This run uses the ASAP7 PDK with modified .lib files. The gates' delay, capacitance and power values were changed, so the results differ from those of the original ASAP7. The other PDK files (.lef, .gds, wire RC) are unchanged.

<file path="config.mk">
export PLATFORM = asap7
export DESIGN_NAME = fetch_unit
export DESIGN_NICKNAME = d
export VERILOG_FILES = /design/src/rtl/fetch_unit.sv
export SDC_FILE = /design/constraint.sdc
export NUM_CORES = 1
export LEC_CHECK = 0
export ABC_AREA = 0
export BUFFER_PORTS_ARGS = -buffer_cell BUFx2_ASAP7_75t_R
export CAP_MARGIN = 25
export CORE_MARGIN = 1
export CORE_UTILIZATION = 55
export CORNER = TC
export DETAILED_ROUTE_END_ITERATION = 16
export PLACE_DENSITY = 0.95
export SLEW_MARGIN = 10
export SYNTH_ARGS = -nofsm -noshare
export SYNTH_HDL_FRONTEND = slang
export SYNTH_SLANG_ARGS = --single-unit
export TC_NLDM_LIB_FILES = /design/modified/asap7sc7p5t_AO_RVT_TT_nldm_211120.lib /design/modified/asap7sc7p5t_INVBUF_RVT_TT_nldm_220122.lib /design/modified/asap7sc7p5t_OA_RVT_TT_nldm_211120.lib /design/modified/asap7sc7p5t_SIMPLE_RVT_TT_nldm_211120.lib /design/modified/asap7sc7p5t_SEQ_RVT_TT_nldm_220123.lib
</file>
<file path="constraint.sdc">
# times in ps, capacitances in fF
create_clock -name clk -period 760 [get_ports clk]
set_clock_uncertainty 15 [all_clocks]
set_input_delay 76 -clock clk [delete_from_list [all_inputs] [get_ports clk]]
set_output_delay 76 -clock clk [all_outputs]
set_load 3 [all_outputs]
</file>
<file path="src/rtl/fetch_unit.sv">
// rtl/fetch_unit.sv - dual-issue instruction fetch stage with one-entry hold buffer
// Issues a paired-word read every cycle and presents the even/odd pair to decode.
module fetch_unit (
  input  logic        clk,
  input  logic        rst,
  input  logic [8:0]  PC_next_in,
  input  logic        IR0_invalid_in,
  input  logic        reset_S1_in,
  input  logic        stall_in,
  output logic [7:0]  imem_addr_out,
  input  logic        imem_gnt_in,
  input  logic [31:0] imem_rdata_in,
  output logic [8:0]  PC_out,
  output logic        fetch_next_out,
  output logic [15:0] p0_IR_out,
  output logic [15:0] p1_IR_out,
  output logic        p0_valid_out,
  output logic        p1_valid_out,
  output logic [15:0] bubble_cnt_out
);

  logic [7:0]  pc_q;
  logic        gnt_q;
  logic        hold_valid;
  logic [31:0] hold_data;
  logic [15:0] bubble_cnt;
  logic        avail;
  logic [31:0] pair_data;
  logic        unused_pc_lsb;

  // The PC is always even, so only the pair address is stored.
  assign unused_pc_lsb = PC_next_in[0];

  assign avail          = hold_valid | gnt_q;
  assign pair_data      = hold_valid ? hold_data : imem_rdata_in;
  assign fetch_next_out = avail & ~stall_in;

  // Issuing the next address on advance keeps returning data aligned with the held PC.
  assign imem_addr_out  = fetch_next_out ? PC_next_in[8:1] : pc_q;

  assign PC_out         = {pc_q, 1'b0};
  assign p1_valid_out   = avail & ~reset_S1_in;
  assign p0_valid_out   = p1_valid_out & ~IR0_invalid_in;
  assign p0_IR_out      = p0_valid_out ? pair_data[15:0]  : 16'h0000;
  assign p1_IR_out      = p1_valid_out ? pair_data[31:16] : 16'h0000;
  assign bubble_cnt_out = bubble_cnt;

  always_ff @(posedge clk) begin
    if (rst) begin
      pc_q       <= 8'h00;
      gnt_q      <= 1'b0;
      hold_valid <= 1'b0;
      hold_data  <= 32'h0000_0000;
      bubble_cnt <= 16'h0000;
    end else begin
      gnt_q <= imem_gnt_in;
      if (fetch_next_out) begin
        pc_q       <= PC_next_in[8:1];
        hold_valid <= 1'b0;
      end else if (gnt_q && !hold_valid && stall_in) begin
        hold_valid <= 1'b1;
        hold_data  <= imem_rdata_in;
      end
      if (!avail && bubble_cnt != 16'hFFFF) begin
        bubble_cnt <= bubble_cnt + 16'd1;
      end
    end
  end

endmodule
</file>
<file path="asap7_excerpts/config.mk">
# From asap7/config.mk (excerpt)
# The design's config.mk overrides what is set with ?=.
export DONT_USE_CELLS          = *x1p*_ASAP7* *xp*_ASAP7*
export DONT_USE_CELLS          += SDF* ICG*
export MIN_ROUTING_LAYER       ?= M2
export MIN_CLK_ROUTING_LAYER   ?= M4
export MAX_ROUTING_LAYER       ?= M7
</file>
<file path="asap7_excerpts/tech.lef">
# From asap7/lef/asap7_tech_1x_201209.lef (excerpt)
LAYER M2
  TYPE ROUTING ;
  DIRECTION HORIZONTAL ;
  WIDTH 0.018 ;
  PITCH 0.045 0.036 ;
END M2
LAYER M3
  TYPE ROUTING ;
  DIRECTION VERTICAL ;
  PITCH 0.036 ;
  WIDTH 0.018 ;
END M3
LAYER M4
  TYPE ROUTING ;
  DIRECTION HORIZONTAL ;
  PITCH 0.048 ;
  WIDTH 0.024 ;
END M4
LAYER M5
  TYPE ROUTING ;
  DIRECTION VERTICAL ;
  PITCH 0.048 ;
  WIDTH 0.024 ;
END M5
LAYER M6
  TYPE ROUTING ;
  DIRECTION HORIZONTAL ;
  PITCH 0.064 ;
  WIDTH 0.032 ;
END M6
LAYER M7
  TYPE ROUTING ;
  DIRECTION VERTICAL ;
  PITCH 0.064 ;
  WIDTH 0.032 ;
  TYPE ROUTING ;
  DIRECTION VERTICAL ;
END M7
# From asap7/lef/asap7sc7p5t_28_R_1x_220121a.lef (excerpt)
SITE asap7sc7p5t
  CLASS CORE ;
  SIZE 0.054 BY 0.270 ;
END asap7sc7p5t
</file>
<file path="asap7_excerpts/setRC.tcl">
# From asap7/setRC.tcl (excerpt)
# Resistance in kohm and capacitance in fF, per um of wire. Final timing uses extracted values instead.
set_layer_rc -layer M2 -resistance 4.62311E-02 -capacitance 1.84542E-01
set_layer_rc -layer M3 -resistance 3.63251E-02 -capacitance 1.53955E-01
set_layer_rc -layer M4 -resistance 2.03083E-02 -capacitance 1.89434E-01
set_layer_rc -layer M5 -resistance 1.93005E-02 -capacitance 1.71593E-01
set_layer_rc -layer M6 -resistance 1.18619E-02 -capacitance 1.76146E-01
set_layer_rc -layer M7 -resistance 1.25311E-02 -capacitance 1.47030E-01
set_wire_rc -signal -resistance 3.23151E-02 -capacitance 1.73323E-01
set_wire_rc -clock -resistance 5.13971E-02 -capacitance 1.44549E-01
</file>
<file path="asap7_excerpts/modified/cells.lib">
/* modified .lib: these are not the original PDK's values */
/* An excerpt, not the whole library; the values are the modified ones that the flow read. It holds,
   for a selection of cell families, the type with the most total area after synthesis of run 1. It
   also covers part of the worst setup path after synthesis of run 1. Delay tables are given for
   some arcs of that path, cut to the rows and columns near its slews and loads. Of an arc's
   conditions, only those that set its delay on the path are kept. The other tables are samples, cut
   to their first index points. Units and nominal conditions, the same in each file, are given once.
   Everything else is left out. */
/* /design/modified/asap7sc7p5t_AO_RVT_TT_nldm_211120.lib (modified) */
library (asap7sc7p5t_AO_RVT_TT_nldm_211120) {
  delay_model : table_lookup;
  capacitive_load_unit (1,ff);
  leakage_power_unit : "1pW";
  time_unit : "1ps";
  voltage_unit : "1V";
  nom_voltage : 0.7;
  lu_table_template (delay_template_7x7_x1) {
    variable_1 : input_net_transition;
    variable_2 : total_output_net_capacitance;
  }
  cell (AO21x1_ASAP7_75t_R) {
    area : 0.08748;
    leakage_power () {
      value : 81.2931;
    }
    pin (Y) {
      direction : output;
      function : "(A1 * A2) + (B)";
    }
    pin (A1) {
      direction : input;
      capacitance : 0.739513;
      rise_capacitance : 0.739513;
      fall_capacitance : 0.728147;
    }
    pin (A2) {
      direction : input;
      capacitance : 0.758127;
      rise_capacitance : 0.758127;
      fall_capacitance : 0.757581;
    }
    pin (B) {
      direction : input;
      capacitance : 0.75908;
      rise_capacitance : 0.750798;
      fall_capacitance : 0.75908;
    }
  }
  cell (AOI21x1_ASAP7_75t_R) {
    area : 0.11664;
    pin (Y) {
      direction : output;
      function : "(!A1 * !B) + (!A2 * !B)";
      timing () {
        related_pin : "B";
        timing_sense : negative_unate;
        timing_type : combinational;
        when : "(A1 * !A2)";
        cell_rise (delay_template_7x7_x1) {
          index_1 ("5, 10, 20");
          index_2 ("2.88, 5.76");
          values ( \
            "25.0613, 39.9777", \
            "27.1477, 42.0632", \
            "31.347, 46.3115" \
          );
        }
      }
    }
    pin (A1) {
      direction : input;
      capacitance : 1.47965;
      rise_capacitance : 1.46144;
      fall_capacitance : 1.47965;
    }
    pin (A2) {
      direction : input;
      capacitance : 1.28117;
      rise_capacitance : 1.28117;
      fall_capacitance : 1.28008;
    }
    pin (B) {
      direction : input;
      capacitance : 1.50871;
      rise_capacitance : 1.50871;
      fall_capacitance : 1.50609;
    }
  }
}
/* /design/modified/asap7sc7p5t_INVBUF_RVT_TT_nldm_220122.lib (modified) */
library (asap7sc7p5t_INVBUF_RVT_TT_nldm_211120) {
  lu_table_template (delay_template_7x7_x1) {
    variable_1 : input_net_transition;
    variable_2 : total_output_net_capacitance;
  }
  cell (BUFx2_ASAP7_75t_R) {
    area : 0.0729;
    leakage_power () {
      value : 143.247;
    }
    pin (Y) {
      direction : output;
      function : "A";
      timing () {
        related_pin : "A";
        timing_sense : positive_unate;
        timing_type : combinational;
        cell_rise (delay_template_7x7_x1) {
          index_1 ("20, 40");
          index_2 ("5.76, 11.52");
          values ( \
            "33.7426, 46.0527", \
            "39.7215, 52.0843" \
          );
        }
      }
    }
    pin (A) {
      direction : input;
      capacitance : 0.641135;
      rise_capacitance : 0.641135;
      fall_capacitance : 0.641076;
    }
  }
  cell (INVx1_ASAP7_75t_R) {
    area : 0.04374;
    leakage_power () {
      value : 37.8575;
    }
    pin (Y) {
      direction : output;
      function : "!A";
      timing () {
        related_pin : "A";
        timing_sense : negative_unate;
        timing_type : combinational;
        cell_rise (delay_template_7x7_x1) {
          index_1 ("5, 10, 20");
          index_2 ("0.72, 1.44");
          values ( \
            "7.18344, 10.2349", \
            "9.04733, 12.0805", \
            "12.0569, 15.8793" \
          );
        }
      }
    }
    pin (A) {
      direction : input;
      capacitance : 0.756312;
      rise_capacitance : 0.756312;
      fall_capacitance : 0.755969;
    }
  }
}
/* /design/modified/asap7sc7p5t_OA_RVT_TT_nldm_211120.lib (modified) */
library (asap7sc7p5t_OA_RVT_TT_nldm_211120) {
  lu_table_template (delay_template_7x7_x1) {
    variable_1 : input_net_transition;
    variable_2 : total_output_net_capacitance;
  }
  power_lut_template (power_template_7x7_x1) {
    variable_1 : input_transition_time;
    variable_2 : total_output_net_capacitance;
  }
  cell (OA211x2_ASAP7_75t_R) {
    area : 0.11664;
    leakage_power () {
      value : 199.642;
    }
    pin (Y) {
      direction : output;
      function : "(A1 * B * C) + (A2 * B * C)";
      timing () {
        related_pin : "B";
        timing_sense : positive_unate;
        timing_type : combinational;
        when : "(A1 * !A2 * C)";
        cell_rise (delay_template_7x7_x1) {
          index_1 ("20, 40");
          index_2 ("1.44, 2.88, 5.76");
          values ( \
            "47.0492, 53.4248, 64.0748", \
            "54.3238, 60.5819, 71.2926" \
          );
        }
      }
      internal_power () {
        related_pin : "C";
        when : "(!A1 * A2 * B)";
        rise_power (power_template_7x7_x1) {
          index_1 ("5, 10");
          index_2 ("1.44, 2.88, 5.76");
          values ( \
            "0.153259, 0.158293, 0.164725", \
            "0.151654, 0.156801, 0.163675" \
          );
        }
      }
    }
    pin (A1) {
      direction : input;
      capacitance : 0.614996;
      rise_capacitance : 0.608735;
      fall_capacitance : 0.614996;
    }
    pin (A2) {
      direction : input;
      capacitance : 0.651304;
      rise_capacitance : 0.65098;
      fall_capacitance : 0.651304;
    }
    pin (B) {
      direction : input;
      capacitance : 0.496203;
      rise_capacitance : 0.496203;
      fall_capacitance : 0.488312;
    }
    pin (C) {
      direction : input;
      capacitance : 0.509612;
      rise_capacitance : 0.509612;
      fall_capacitance : 0.498779;
    }
  }
}
/* /design/modified/asap7sc7p5t_SIMPLE_RVT_TT_nldm_211120.lib (modified) */
library (asap7sc7p5t_SIMPLE_RVT_TT_nldm_211120) {
  lu_table_template (delay_template_7x7_x1) {
    variable_1 : input_net_transition;
    variable_2 : total_output_net_capacitance;
  }
  power_lut_template (power_template_7x7_x1) {
    variable_1 : input_transition_time;
    variable_2 : total_output_net_capacitance;
  }
  cell (AND2x2_ASAP7_75t_R) {
    area : 0.08748;
    leakage_power () {
      value : 89.8716;
    }
    pin (Y) {
      direction : output;
      function : "(A * B)";
      timing () {
        related_pin : "B";
        timing_sense : positive_unate;
        timing_type : combinational;
        cell_rise (delay_template_7x7_x1) {
          index_1 ("20, 40, 80");
          index_2 ("1.44, 2.88, 5.76, 11.52");
          values ( \
            "26.9809, 30.9892, 38.033, 51.1951", \
            "32.6879, 36.7941, 43.919, 57.0341", \
            "40.2363, 44.3873, 51.5667, 64.8299" \
          );
        }
      }
    }
    pin (A) {
      direction : input;
      capacitance : 0.521992;
      rise_capacitance : 0.521992;
      fall_capacitance : 0.507711;
    }
    pin (B) {
      direction : input;
      capacitance : 0.568428;
      rise_capacitance : 0.568107;
      fall_capacitance : 0.568428;
    }
  }
  cell (NAND2x1_ASAP7_75t_R) {
    area : 0.08748;
    leakage_power () {
      value : 61.1278;
    }
    pin (Y) {
      direction : output;
      function : "(!A) + (!B)";
      timing () {
        related_pin : "A";
        timing_sense : negative_unate;
        timing_type : combinational;
        cell_rise (delay_template_7x7_x1) {
          index_1 ("5, 10");
          index_2 ("0.72, 1.44, 2.88");
          values ( \
            "14.2166, 18.2776, 26.1982", \
            "16.5667, 20.761, 28.6552" \
          );
        }
      }
      internal_power () {
        related_pin : "B";
        rise_power (power_template_7x7_x1) {
          index_1 ("5, 10");
          index_2 ("0.72, 1.44, 2.88");
          values ( \
            "0.12991, 0.135077, 0.139263", \
            "0.124799, 0.128848, 0.133531" \
          );
        }
      }
    }
    pin (A) {
      direction : input;
      capacitance : 1.24763;
      rise_capacitance : 1.24763;
      fall_capacitance : 1.202;
    }
    pin (B) {
      direction : input;
      capacitance : 1.24782;
      rise_capacitance : 1.24594;
      fall_capacitance : 1.24782;
    }
  }
  cell (NOR2x1_ASAP7_75t_R) {
    area : 0.08748;
    leakage_power () {
      value : 69.7534;
    }
    pin (Y) {
      direction : output;
      function : "(!A * !B)";
      timing () {
        related_pin : "A";
        timing_sense : negative_unate;
        timing_type : combinational;
        cell_rise (delay_template_7x7_x1) {
          index_1 ("5, 10");
          index_2 ("0.72, 1.44, 2.88");
          values ( \
            "9.11622, 11.872, 17.301", \
            "10.5931, 13.3707, 18.8279" \
          );
        }
      }
    }
    pin (A) {
      direction : input;
      capacitance : 1.06144;
      rise_capacitance : 1.02157;
      fall_capacitance : 1.06144;
    }
    pin (B) {
      direction : input;
      capacitance : 1.07821;
      rise_capacitance : 1.07821;
      fall_capacitance : 1.07559;
    }
  }
  cell (OR3x1_ASAP7_75t_R) {
    area : 0.08748;
    leakage_power () {
      value : 127.435;
    }
    pin (Y) {
      direction : output;
      function : "(A) + (B) + (C)";
      timing () {
        related_pin : "A";
        timing_sense : positive_unate;
        timing_type : combinational;
        cell_rise (delay_template_7x7_x1) {
          index_1 ("5, 10");
          index_2 ("0.72, 1.44");
          values ( \
            "15.4335, 18.9834", \
            "17.3773, 20.9205" \
          );
        }
      }
    }
    pin (A) {
      direction : input;
      capacitance : 0.532358;
      rise_capacitance : 0.532358;
      fall_capacitance : 0.530471;
    }
    pin (B) {
      direction : input;
      capacitance : 0.497756;
      rise_capacitance : 0.487569;
      fall_capacitance : 0.497756;
    }
    pin (C) {
      direction : input;
      capacitance : 0.498013;
      rise_capacitance : 0.486876;
      fall_capacitance : 0.498013;
    }
  }
  cell (TIELOx1_ASAP7_75t_R) {
    area : 0.04374;
    leakage_power () {
      value : 1.19202;
    }
    pin (L) {
      direction : output;
      function : "0";
    }
  }
  cell (XNOR2x2_ASAP7_75t_R) {
    area : 0.16038;
    leakage_power () {
      value : 283.844;
    }
    pin (Y) {
      direction : output;
      function : "(A * B) + (!A * !B)";
      timing () {
        related_pin : "A";
        timing_sense : positive_unate;
        timing_type : combinational;
        when : "B";
        cell_rise (delay_template_7x7_x1) {
          index_1 ("5, 10");
          index_2 ("1.44, 2.88");
          values ( \
            "27.0364, 31.5991", \
            "28.4619, 33.024" \
          );
        }
      }
    }
    pin (A) {
      direction : input;
      capacitance : 0.87539;
      rise_capacitance : 0.871554;
      fall_capacitance : 0.87539;
    }
    pin (B) {
      direction : input;
      capacitance : 0.846313;
      rise_capacitance : 0.846313;
      fall_capacitance : 0.752193;
    }
  }
}
/* /design/modified/asap7sc7p5t_SEQ_RVT_TT_nldm_220123.lib (modified) */
library (asap7sc7p5t_SEQ_RVT_TT_nldm_220123) {
  lu_table_template (delay_template_7x7) {
    variable_1 : input_net_transition;
    variable_2 : total_output_net_capacitance;
  }
  power_lut_template (passive_power_template_7x1) {
    variable_1 : input_transition_time;
  }
  cell (DFFHQNx1_ASAP7_75t_R) {
    area : 0.2916;
    leakage_power () {
      value : 199.871;
    }
    pin (QN) {
      direction : output;
      function : "IQN";
      timing () {
        related_pin : "CLK";
        timing_sense : non_unate;
        timing_type : rising_edge;
        cell_rise (delay_template_7x7) {
          index_1 ("5, 10");
          index_2 ("0.72, 1.44, 2.88");
          values ( \
            "38.915, 42.9596, 49.5468", \
            "40.3474, 44.3965, 50.9851" \
          );
        }
      }
    }
    pin (CLK) {
      direction : input;
      capacitance : 0.460494;
      rise_capacitance : 0.460233;
      fall_capacitance : 0.460494;
      internal_power () {
        when : "(!D * !QN)";
        fall_power (passive_power_template_7x1) {
          index_1 ("5, 10, 20");
          values ( \
            "0.487761, 0.484844, 0.47983" \
          );
        }
      }
    }
    pin (D) {
      direction : input;
      capacitance : 0.542057;
      rise_capacitance : 0.542057;
      fall_capacitance : 0.539035;
    }
    ff (IQN,IQNN) {
      clocked_on : "CLK";
      next_state : "!D";
    }
  }
}
</file>
Results with the modified .lib:
After elaboration in Yosys (flattened, before gate mapping)
Index checks and enable logic that the tools add are counted.
Cells by class
  add/sub/neg operators: 1
  eq/ne operators: 1
  muxes and demuxes: 4
  bitwise logic cells: 8
  reduce and logical (&&, ||, !) cells: 7
Operators with widths (count)
  two-way mux 16 bit: 2
  two-way mux 32 bit: 1
  adder 16 x 1 -> 16 bit (second input constant): 1
  != test 16 bit (second input constant): 1
  two-way mux 8 bit: 1
  inverter 1 bit: 4
  AND 1 bit: 3
  logical AND 1 bit: 3
  zero test 1 bit: 2
  AND reduction 2 bit: 1
  OR reduction 2 bit: 1
  OR 1 bit: 1
Storage, ports and cells
  flip-flop bits (word level): 58
  input bits: 47
  output and inout port bits: 68
  logic and storage cells: 26

Logic depth before layout (Yosys ltp)
Gate-level depths: netlist of run 1.
  word-level depth: 4
  gate-level depth with buffers: 8
  depth with buffers taken out: 5

Worst setup path before layout of run 1
No wires, ideal clock.
  path kind: input to output
  start: in reset_S1_in
  end: out p0_IR_out[10]
  arrival time: 253.1 ps
  required time: 669.0 ps
  path slack: 415.9 ps
  cell stages on the path: 4
  buffers on the path: 1
  cell sequence: AOI21x1 > AND2x2 > BUFx2 > OA211x2
Between the ends
  longest elaborated chain between the ends: 4
RTL lines
  start, declared: line 8  | input logic reset_S1_in,
  inverter 1 bit: line 42  | assign p1_valid_out = avail & ~reset_S1_in;
  AND 1 bit: line 42
  AND 1 bit: line 43  | assign p0_valid_out = p1_valid_out & ~IR0_invalid_in;
  via p0_valid_out: line 17  | output logic p0_valid_out,
  two-way mux 16 bit: line 44  | assign p0_IR_out = p0_valid_out ? pair_data[15:0] : 16'h0000;
  end, declared: line 15  | output logic [15:0] p0_IR_out,
The timed path passes the listed nets, and every way through them passes these cells.

Worst setup path in the final report of run 1
  start: reg hold_valid
  end: out p1_IR_out[15]
Between the ends
  longest elaborated chain between the ends: 3
  elaborated cells between the ends (all ways): 4
RTL lines
  start, declared: line 24  | logic hold_valid;
  start signal, assigned: line 52  | hold_valid <= 1'b0;
  start signal, assigned: line 59  | hold_valid <= 1'b0;
  start signal, assigned: line 61  | hold_valid <= 1'b1;
  OR 1 bit: line 34  | assign avail = hold_valid | gnt_q;
  AND 1 bit: line 42
  two-way mux 16 bit (*): line 45  | assign p1_IR_out = p1_valid_out ? pair_data[31:16] : 16'h0000;
  end, declared: line 16  | output logic [15:0] p1_IR_out,
Mark *: on every way between the ends. The rest lies on a longest branch, timed or not.

Cells and area after synthesis of run 1, for the excerpt's cell types
Cells by type
  DFFHQNx1: count 58, area 16.913 µm²
  OA211x2: count 69, area 8.048 µm²
  NAND2x1: count 70, area 6.124 µm²
  BUFx2: count 23, area 1.677 µm²
  AND2x2: count 15, area 1.312 µm²
  INVx1: count 28, area 1.225 µm²
  OR3x1: count 11, area 0.962 µm²
  AO21x1: count 9, area 0.787 µm²
  NOR2x1: count 9, area 0.787 µm²
  XNOR2x2: count 3, area 0.481 µm²
  AOI21x1: count 3, area 0.350 µm²
  TIELOx1: count 1, area 0.044 µm²
  types not in the excerpt (11): count 34, area 3.587 µm²
  all cells: count 333, area 42.297 µm²

Worst setup path after synthesis of run 1, arc by arc
No wires, ideal clock.
Start of the path
  path kind: input to output
  arrival at the input port: 76.0 ps
Arc by arc
  AOI21x1: timing arc B -> Y, transitions fall -> rise, input slew 0.0 ps, fanout 9, load 4.68 fF, cell delay 32.3 ps, arrival at the output 108.3 ps
  AND2x2: timing arc B -> Y, transitions rise -> rise, input slew 64.6 ps, fanout 8, load 4.11 fF, cell delay 44.5 ps, arrival at the output 152.8 ps
  BUFx2: timing arc A -> Y, transitions rise -> rise, input slew 27.3 ps, fanout 10, load 7.47 fF, cell delay 39.6 ps, arrival at the output 192.4 ps
  OA211x2: timing arc B -> Y, transitions rise -> rise, input slew 39.0 ps, fanout 1, load 3.00 fF, cell delay 60.7 ps, arrival at the output 253.1 ps
End of the path
  arrival time: 253.1 ps
  required time: 669.0 ps
  path slack: 415.9 ps

Results with the modified .lib:
==> out/metrics.yaml, run 1 <==
maxCapViolCount: 0
floorplan.initialDensity: 0.5631
cts.sinks: 58
wl_um: 867
setup_viol: 0
max_freq_mhz: 1985
yosysTopAreaCell: "DFFHQNx1"
tightest_slew_ps: 261.7
port_buffers: 112
timing.hold.ws_ps: 8.016
post_drt_wl_per_cell_um: 1.734
drc_errors: 0
critPathLaunchType: "register"
cts_buffers: 9
power.total_uw: 163.7
synth_most_common_cell: "NAND2x1"
grt-ovfl-total: 0
place_inst: 484
grt.total_usage: 0.09067
nets: 479
cp-end-kind: "output port"
final_area_um2: 52.53
syn_area_per_cell_um2: 0.1270
clock_latency_ps: 70
seq_area_frac_synth: 0.3999
drt_iter0_drc: 90
slew_headroom: 0.1821
grt_pass1_vias: 3300
hpwl_um: 616.3
synth_nets: 380
std_cell_rows: 32
fp.dieArea_um2: 116.0
power.leakage_nw: 50.93
vdd_ir_drop_max_mv: 0.8711
final_max_slew_viol_count: 0
netlist_area_um2: 42.30
die_height_um: 10.77
cp_cell_sequence: "INVx2 > BUFx3 > NAND2x1 > OA211x2 > BUFx2"
ys_top_cells_by_count: "70 x NAND2x1, 69 x OA211x2, 58 x DFFHQNx1"
final_hold_viol_count: 0
drive_above_1_share: 0.5275
post_cts_resized: 0
synth_cell_types: 23
cts-root-buf: "BUFx2"
viasPerCell: 6.662
synthFlopType: "DFFHQNx1"
path_depth: 5
drt_first_pass_iters: 4
status: "finished, final reports clean"
place.gp.congestion: 0.5399
cts-hold-fix-buffers: 0
cpMaxStageDelayCell: "BUFx3"
syn_inst: 333
dieWidth_um: 10.77
rsz0062_at_grt: "no"
critical_path_arrival_ps: 413
synthTopCellsByArea: "DFFHQNx1 40%, OA211x2 19%, NAND2x1 14%"
ant_nets: 0
r2r_cells: 5
crit_type: "register to output port"
vias: 3331
core_area_um2: 75.12
hp-class: "input port to register"
crit_family: "buffers and inverters"
num-fill-cells: 403
path_max_fanout: 64
grt_max_degree: 65
fin_crit_ps: 503.8
yosys_warnings: 1
finalCritPeriodShare: 0.6629
finalSetupTns_ps: 0
clk_pin_slew_ps: 33
fin_cells: 500
num_antenna_cells: 0
grt_pass1_wl_mm: 1.370
yosys.area.top_type_share: 0.3999
power.density_nw_per_um2: 3117
cts_setup_buffers: 0
async_flop_share: 0
worst_slack_ps: 256.2
whs_path_depth: 2
slowest_delay_ps: 95
io_pins: 115
pre_cts_ws_ps: 336.1
required_ps: 669
ys_ff_latch: 58
htree_num_levels: 3
cts_tree: "built"
critPathBufInv: 3
cts_buffer_depth: 2
postLayoutCoreUtil: 0.6993
area_growth_pct: 24.20
placed_area_um2: 50.45
==> flip-flops by register name, indices dropped and copies added (netlist names) <==
name            count
hold_valid          1
gnt_q               1
pc_q                8
hold_data          32
bubble_cnt_out     16
==> cells by family after synthesis <==
logic type      after synthesis  synth area share
simple gates                126            0.2668
other cells                   1          0.001034
compound gates               89            0.2385
xor+xnor                      4           0.01551
flops                        58            0.3999
buf+inv                      55           0.07825
==> per-layer routing <==
layer | wire length [um] | vias up | global-route usage
M3 | 401 | 231 | 0.1684
M1 | - | 1329 | -
M7 | 0 | - | 0
M5 | 50 | 0 | 0.03914
M2 | 293 | 1707 | 0.1913
M6 | 0 | 0 | 0
M4 | 121 | 64 | 0.04914
==> cell type report <==
| cell class | count | area, um^2 | share of cell area |
|---|---|---|---|
| tap | 64 | 1.866 | 0.03553 |
| tie | 1 | 0.04374 | 0.0008326 |
| clock buffer | 15 | 1.648 | 0.03136 |
| multi-input combinational | 219 | 22.03 | 0.4194 |
| sequential | 58 | 16.91 | 0.3220 |
| timing repair buffer | 115 | 8.777 | 0.1671 |
| inverter | 28 | 1.254 | 0.02387 |
==> report_power, final <==
group,internal (mW),switching [mW]
registers,0.0803,0.00409
clock network,0.0191,0.0329
logic,0.0101,0.0171
==> final timing paths <==
kind | start | endpoint | slack (ps)
hold reg to reg | bubble_cnt_out[15] | bubble_cnt_out[15] | 41
setup / recovery | hold_valid | p1_IR_out[15] | 256
setup reg to reg | bubble_cnt_out[14] | bubble_cnt_out[4] | 380
hold / removal | rst | bubble_cnt_out[15] | 8
==> placed cells by master (no fill, tap or decap), types with 2 or more instances in the layout <==
cell	n
BUFx3	2
BUFx8	4
NAND2x1	70
OR3x1	11
NOR3x1	2
AND2x2	15
INVx1	26
INVx2	2
OA21x2	2
AO21x1	9
BUFx6f	2
AOI21x1	3
AND3x1	4
OA211x2	69
OAI21x1	6
NOR2x1	9
BUFx2	121
XNOR2x2	3
OR2x2	7
DFFHQNx1	58
OR4x1	6
(Power assumes the default switching activity.)
==> run 2: changes to the inputs <==
--- a/config.mk
+++ b/config.mk
@@ -9,10 +9,10 @@
 export BUFFER_PORTS_ARGS = -buffer_cell BUFx2_ASAP7_75t_R
 export CAP_MARGIN = 25
 export CORE_MARGIN = 1
-export CORE_UTILIZATION = 55
+export CORE_UTILIZATION = 51
 export CORNER = TC
 export DETAILED_ROUTE_END_ITERATION = 16
-export PLACE_DENSITY = 0.95
+export PLACE_DENSITY = 0.92
 export SLEW_MARGIN = 10
 export SYNTH_ARGS = -nofsm -noshare
 export SYNTH_HDL_FRONTEND = slang
==> constraint.sdc (replaced) <==
# times in ps, capacitances in fF
create_clock -name clk -period 484 [get_ports clk]
set_clock_uncertainty 15 [all_clocks]
set_input_delay 48.4 -clock clk [delete_from_list [all_inputs] [get_ports clk]]
set_output_delay 48.4 -clock clk [all_outputs]
set_load 3 [all_outputs]
Results with the modified .lib:
==> out/metrics.yaml, run 2 (same netlist as run 1, synthesis figures left out) <==
cp-end-kind: "output port"
core_area_um2: 80.83
power.total_uw: 256.6
power.density_nw_per_um2: 4847
final_area_um2: 52.94
die_height_um: 11.11
post_drt_wl_per_cell_um: 1.684
maxCapViolCount: 0
place.gp.congestion: 0.5317
whs_path_depth: 2
r2r-start: "bubble_cnt_out[14]"
status: "finished, final reports clean"
postLayoutCoreUtil: 0.6549
finalCritPeriodShare: 0.9236
cts_tree: "built"
fin_cells: 509
crit_type: "register to output port"
drt_iter0_drc: 79
final_max_slew_viol_count: 0
largest_reg_flops: 32
cts_buffers: 9
min_to: "hold_data[25]"
port_buffers: 112
critical_path_arrival_ps: 384
max_flop_register: "hold_data"
slew_headroom: 0.3270
floorplan.initialDensity: 0.5233
cts.sinks: 58
final_hold_viol_count: 0
worst_slack_ps: 36.97
rsz0062_at_grt: "no"
dieWidth_um: 11.11
cp_cell_sequence: "INVx2 > BUFx10 > NAND2x1 > OA211x2 > BUFx2"
place_inst: 488
wl_um: 857
clk_pin_slew_ps: 31
fp.dieArea_um2: 123.3
finalSetupTns_ps: 0
post_cts_resized: 0
num_antenna_cells: 0
path_max_fanout: 48
grt_pass1_wl_mm: 1.386
reg2reg_slack_ps: 110
regToRegEndpoint: "bubble_cnt_out[4]"
htree_num_levels: 3
nets: 486
worstHoldStart: "imem_rdata_in[25]"
io_pins: 115
grt-ovfl-total: 0
clock_latency_ps: 69
area_growth_pct: 25.16
drive_above_1_share: 0.5350
cts_setup_buffers: 0
drt_first_pass_iters: 4
vias: 3393
drc_errors: 0
r2r_cells: 5
layout_common_cells: "127 x BUFx2, 70 x NAND2x1, 69 x OA211x2"
hpwl_um: 613.9
cts_buffer_depth: 2
required_ps: 421
final_common_cell: "BUFx2"
vdd_ir_drop_max_mv: 1.195
ant_nets: 0
cts-root-buf: "BUFx2"
cpMaxStageDelayCell: "OA211x2"
slowest_delay_ps: 64
critPathLaunchType: "register"
fin_crit_ps: 447.0
hp-class: "input port to register"
viasPerCell: 6.666
power.leakage_nw: 50.99
pre_cts_ws_ps: 111.5
grt_max_degree: 58
grt.total_usage: 0.08526
grt_pass1_vias: 3222
tightest_slew_ps: 215.4
placed_area_um2: 50.86
timing.hold.ws_ps: 13.61
max_freq_mhz: 2237
setup_viol: 0
std_cell_rows: 33
## run 2: cell types whose count changed in the layout (fill, tap and decap cells not counted), sizes merged
cell  previous run  this run
BUF            130       137
## run 2: final cells by class
| cell class | count | area [um^2] |
|---|---|---|
| Tie cell | 1 | 0.04374 |
| Inverter | 28 | 1.254 |
| Timing Repair Buffer | 122 | 9.127 |
| Sequential cell | 58 | 16.91 |
| Fill cell | 411 | 27.89 |
| Tap cell | 66 | 1.925 |
| Multi-Input combinational cell | 219 | 22.03 |
| Clock buffer | 15 | 1.648 |
## run 2: critical path: cells and delay by family (launching register included)
kind | cells | cell delay (ps)
buf+inv | 3 | 139
compound gates | 1 | 64
simple gates | 1 | 23
flops | 1 | 60
## run 2: worst max path at each step
| stage | startpoint | to | slack [ps] | depth (start not counted) |
|---|---|---|---|---|
| 3_3_place_gp | bubble_cnt_out[14] | bubble_cnt_out[4] | 116 | 5 |
| 3_5_place_dp | bubble_cnt_out[14] | bubble_cnt_out[4] | 111 | 5 |
| 2_1_floorplan | hold_valid | p0_IR_out[10] | 169 | 5 |
| 6_report | hold_valid | p0_IR_out[3] | 37 | 5 |
| 5_1_grt | hold_valid | p0_IR_out[5] | 30 | 5 |
| 4_1_cts | hold_valid | p0_IR_out[7] | 51 | 5 |
## run 2: routing by layer
metal / part of all wire / vias up / wire, um / track usage
M1: - / 1344 / - / -
M2: 0.37 / 1765 / 315 / 0.1791
M3: 0.44 / 216 / 377 / 0.1511
M4: 0.12 / 63 / 100 / 0.04041
M5: 0.072 / 3 / 62 / 0.05154
M6: 0.0012 / 2 / 1 / 0
M7: 0 / - / 0 / 0
## run 2: repair_timing
item                                    CTS  global route
hold buffers                              4             2
hold endpoints to repair                  3             2
endpoints found under the setup margin    0             0
## run 2: power breakdown
| group | internal [mW] | switching, mW |
|---|---|---|
| registers | 0.126 | 0.00634 |
| logic | 0.0158 | 0.0271 |
| clock network | 0.0300 | 0.0511 |
==> run 3: changes to the inputs <==
--- a/config.mk
+++ b/config.mk
@@ -13,7 +13,6 @@
 export CORNER = TC
 export DETAILED_ROUTE_END_ITERATION = 16
 export PLACE_DENSITY = 0.92
-export SLEW_MARGIN = 10
 export SYNTH_ARGS = -nofsm -noshare
 export SYNTH_HDL_FRONTEND = slang
 export SYNTH_SLANG_ARGS = --single-unit
==> constraint.sdc (replaced) <==
# times in ps, capacitances in fF
create_clock -name clk -period 484 [get_ports clk]
set_clock_uncertainty 15 [all_clocks]
set_input_delay 48.4 -clock clk [delete_from_list [all_inputs] [get_ports clk]]
set_output_delay 48.4 -clock clk [all_outputs]
set_load 2 [all_outputs]
Results with the modified .lib:
==> out/metrics.yaml, run 3 (same netlist as run 1, synthesis figures left out) <==
status: "finished, final reports clean"
worstHoldStart: "stall_in"
largest_reg_flops: 32
path_max_fanout: 17
dr_wl_m3_um: 413
grt_pass1_vias: 3259
drt_first_pass_iters: 4
fin_crit_ps: 411.6
max_freq_mhz: 2429
drive_above_1_share: 0.5318
viasPerCell: 6.646
cts.sinks: 58
final_max_slew_viol_count: 0
hpwl_um: 620.8
finalCritPeriodShare: 0.8505
clock_latency_ps: 68
reg2reg_slack_ps: 107
max_flop_register: "hold_data"
std_cell_rows: 33
vias: 3363
final_hold_viol_count: 0
ant_nets: 0
area_growth_pct: 23.85
hp-class: "input port to register"
whs_path_depth: 3
rsz0062_at_grt: "no"
r2r_cells: 5
critical_path_arrival_ps: 348
drc_errors: 0
core_area_um2: 80.83
min_to: "hold_valid"
regToRegEndpoint: "bubble_cnt_out[4]"
cp-end-kind: "output port"
slew_headroom: 0.3287
cts_buffer_depth: 2
wl_um: 878
cts_tree: "built"
vdd_ir_drop_max_mv: 1.183
power.leakage_nw: 50.07
tightest_slew_ps: 214.8
io_pins: 115
nets: 483
dieWidth_um: 11.11
post_drt_wl_per_cell_um: 1.735
htree_num_levels: 3
grt_pass1_wl_mm: 1.398
r2r-start: "bubble_cnt_out[14]"
floorplan.initialDensity: 0.5233
grt_max_degree: 65
timing.hold.ws_ps: 4.995
power.density_nw_per_um2: 4725
setup_viol: 0
grt.total_usage: 0.08493
layout_common_cells: "127 x BUFx2, 70 x NAND2x1, 69 x OA211x2"
port_buffers: 112
place.gp.congestion: 0.5370
drt_iter0_drc: 118
finalSetupTns_ps: 0
crit_type: "register to output port"
critPathLaunchType: "register"
route.m4.wl_um: 112
fp.dieArea_um2: 123.3
final_common_cell: "BUFx2"
m2_length_um: 307
num_antenna_cells: 0
maxCapViolCount: 0
postLayoutCoreUtil: 0.6481
cts_buffers: 9
num-fill-cells: 457
required_ps: 421
clk_pin_slew_ps: 29
grt-ovfl-total: 0
die_height_um: 11.11
cts-root-buf: "BUFx2"
-- run 3: timing repair --
| action | CTS | global route |
|---|---|---|
| setup buffers | 0 | 0 |
| hold buffers | 4 | 0 |
| endpoints found under the hold margin | 3 | 0 |
| gates resized for setup | 0 | 0 |
-- run 3: where the power goes --
| part | total [mW] | internal (mW) | switching (mW) |
|---|---|---|---|
| Sequential | 0.133 | 0.126 | 0.00641 |
| Combinational | 0.0406 | 0.0156 | 0.0250 |
| Clock | 0.0743 | 0.0233 | 0.0510 |
| Total | 0.248 | 0.165 | 0.0824 |
-- run 3: per-stage QoR --
step | area [um^2] | std cells | setup slack (ps) | total power [mW]
2_1_floorplan | 42.30 | 333 | 169.0 | 0.1665
3_3_place_gp | 50.71 | 487 | 116.2 | 0.1771
3_5_place_dp | 50.71 | 487 | 110.8 | 0.1780
4_1_cts | 52.39 | 506 | 72.11 | 0.2487
5_1_grt | 52.39 | 506 | 52.92 | 0.2555
6_report | 52.39 | 506 | 72.38 | 0.2475
-- run 3: worst max-delay path by stage --
stage                             startpoint           endpoint  slack (ps)  cells after the start
after detailed placement  bubble_cnt_out[14]  bubble_cnt_out[4]         111                      5
after floorplan           bubble_cnt_out[14]  bubble_cnt_out[4]         169                      6
after global routing              hold_valid   imem_addr_out[1]          53                      5
final                             hold_valid   imem_addr_out[5]          72                      5
after CTS                         hold_valid   imem_addr_out[5]          72                      5
after global placement    bubble_cnt_out[14]  bubble_cnt_out[4]         116                      5
-- run 3: critical path, stage by stage, from the launching register on --
cell,delay [ps]
DFFHQNx1,60
NAND2x1,54
AND2x2,74
NOR2x1,22
AO21x1,38
BUFx2,28
-- run 3: metal layers --
metal | up-vias | global-route usage | share of wire
M1 | 1337 | - | -
M6 | 0 | 0 | 0
M2 | 1743 | 0.1716 | 0.35
M4 | 61 | 0.04205 | 0.13
M5 | 0 | 0.03652 | 0.051
M3 | 222 | 0.1661 | 0.47
M7 | - | 0 | 0
-- run 3: cell type report --
class                   instances  area (um^2)  area share
flip-flops and latches         58        16.91      0.3229
clock buffers                  15        1.385     0.02644
well taps                      66        1.925     0.03674
multi-input cells             219        22.03      0.4205
inverters                      28        1.254     0.02394
repair buffers                119        8.835      0.1687
tie cells                       1      0.04374   0.0008350
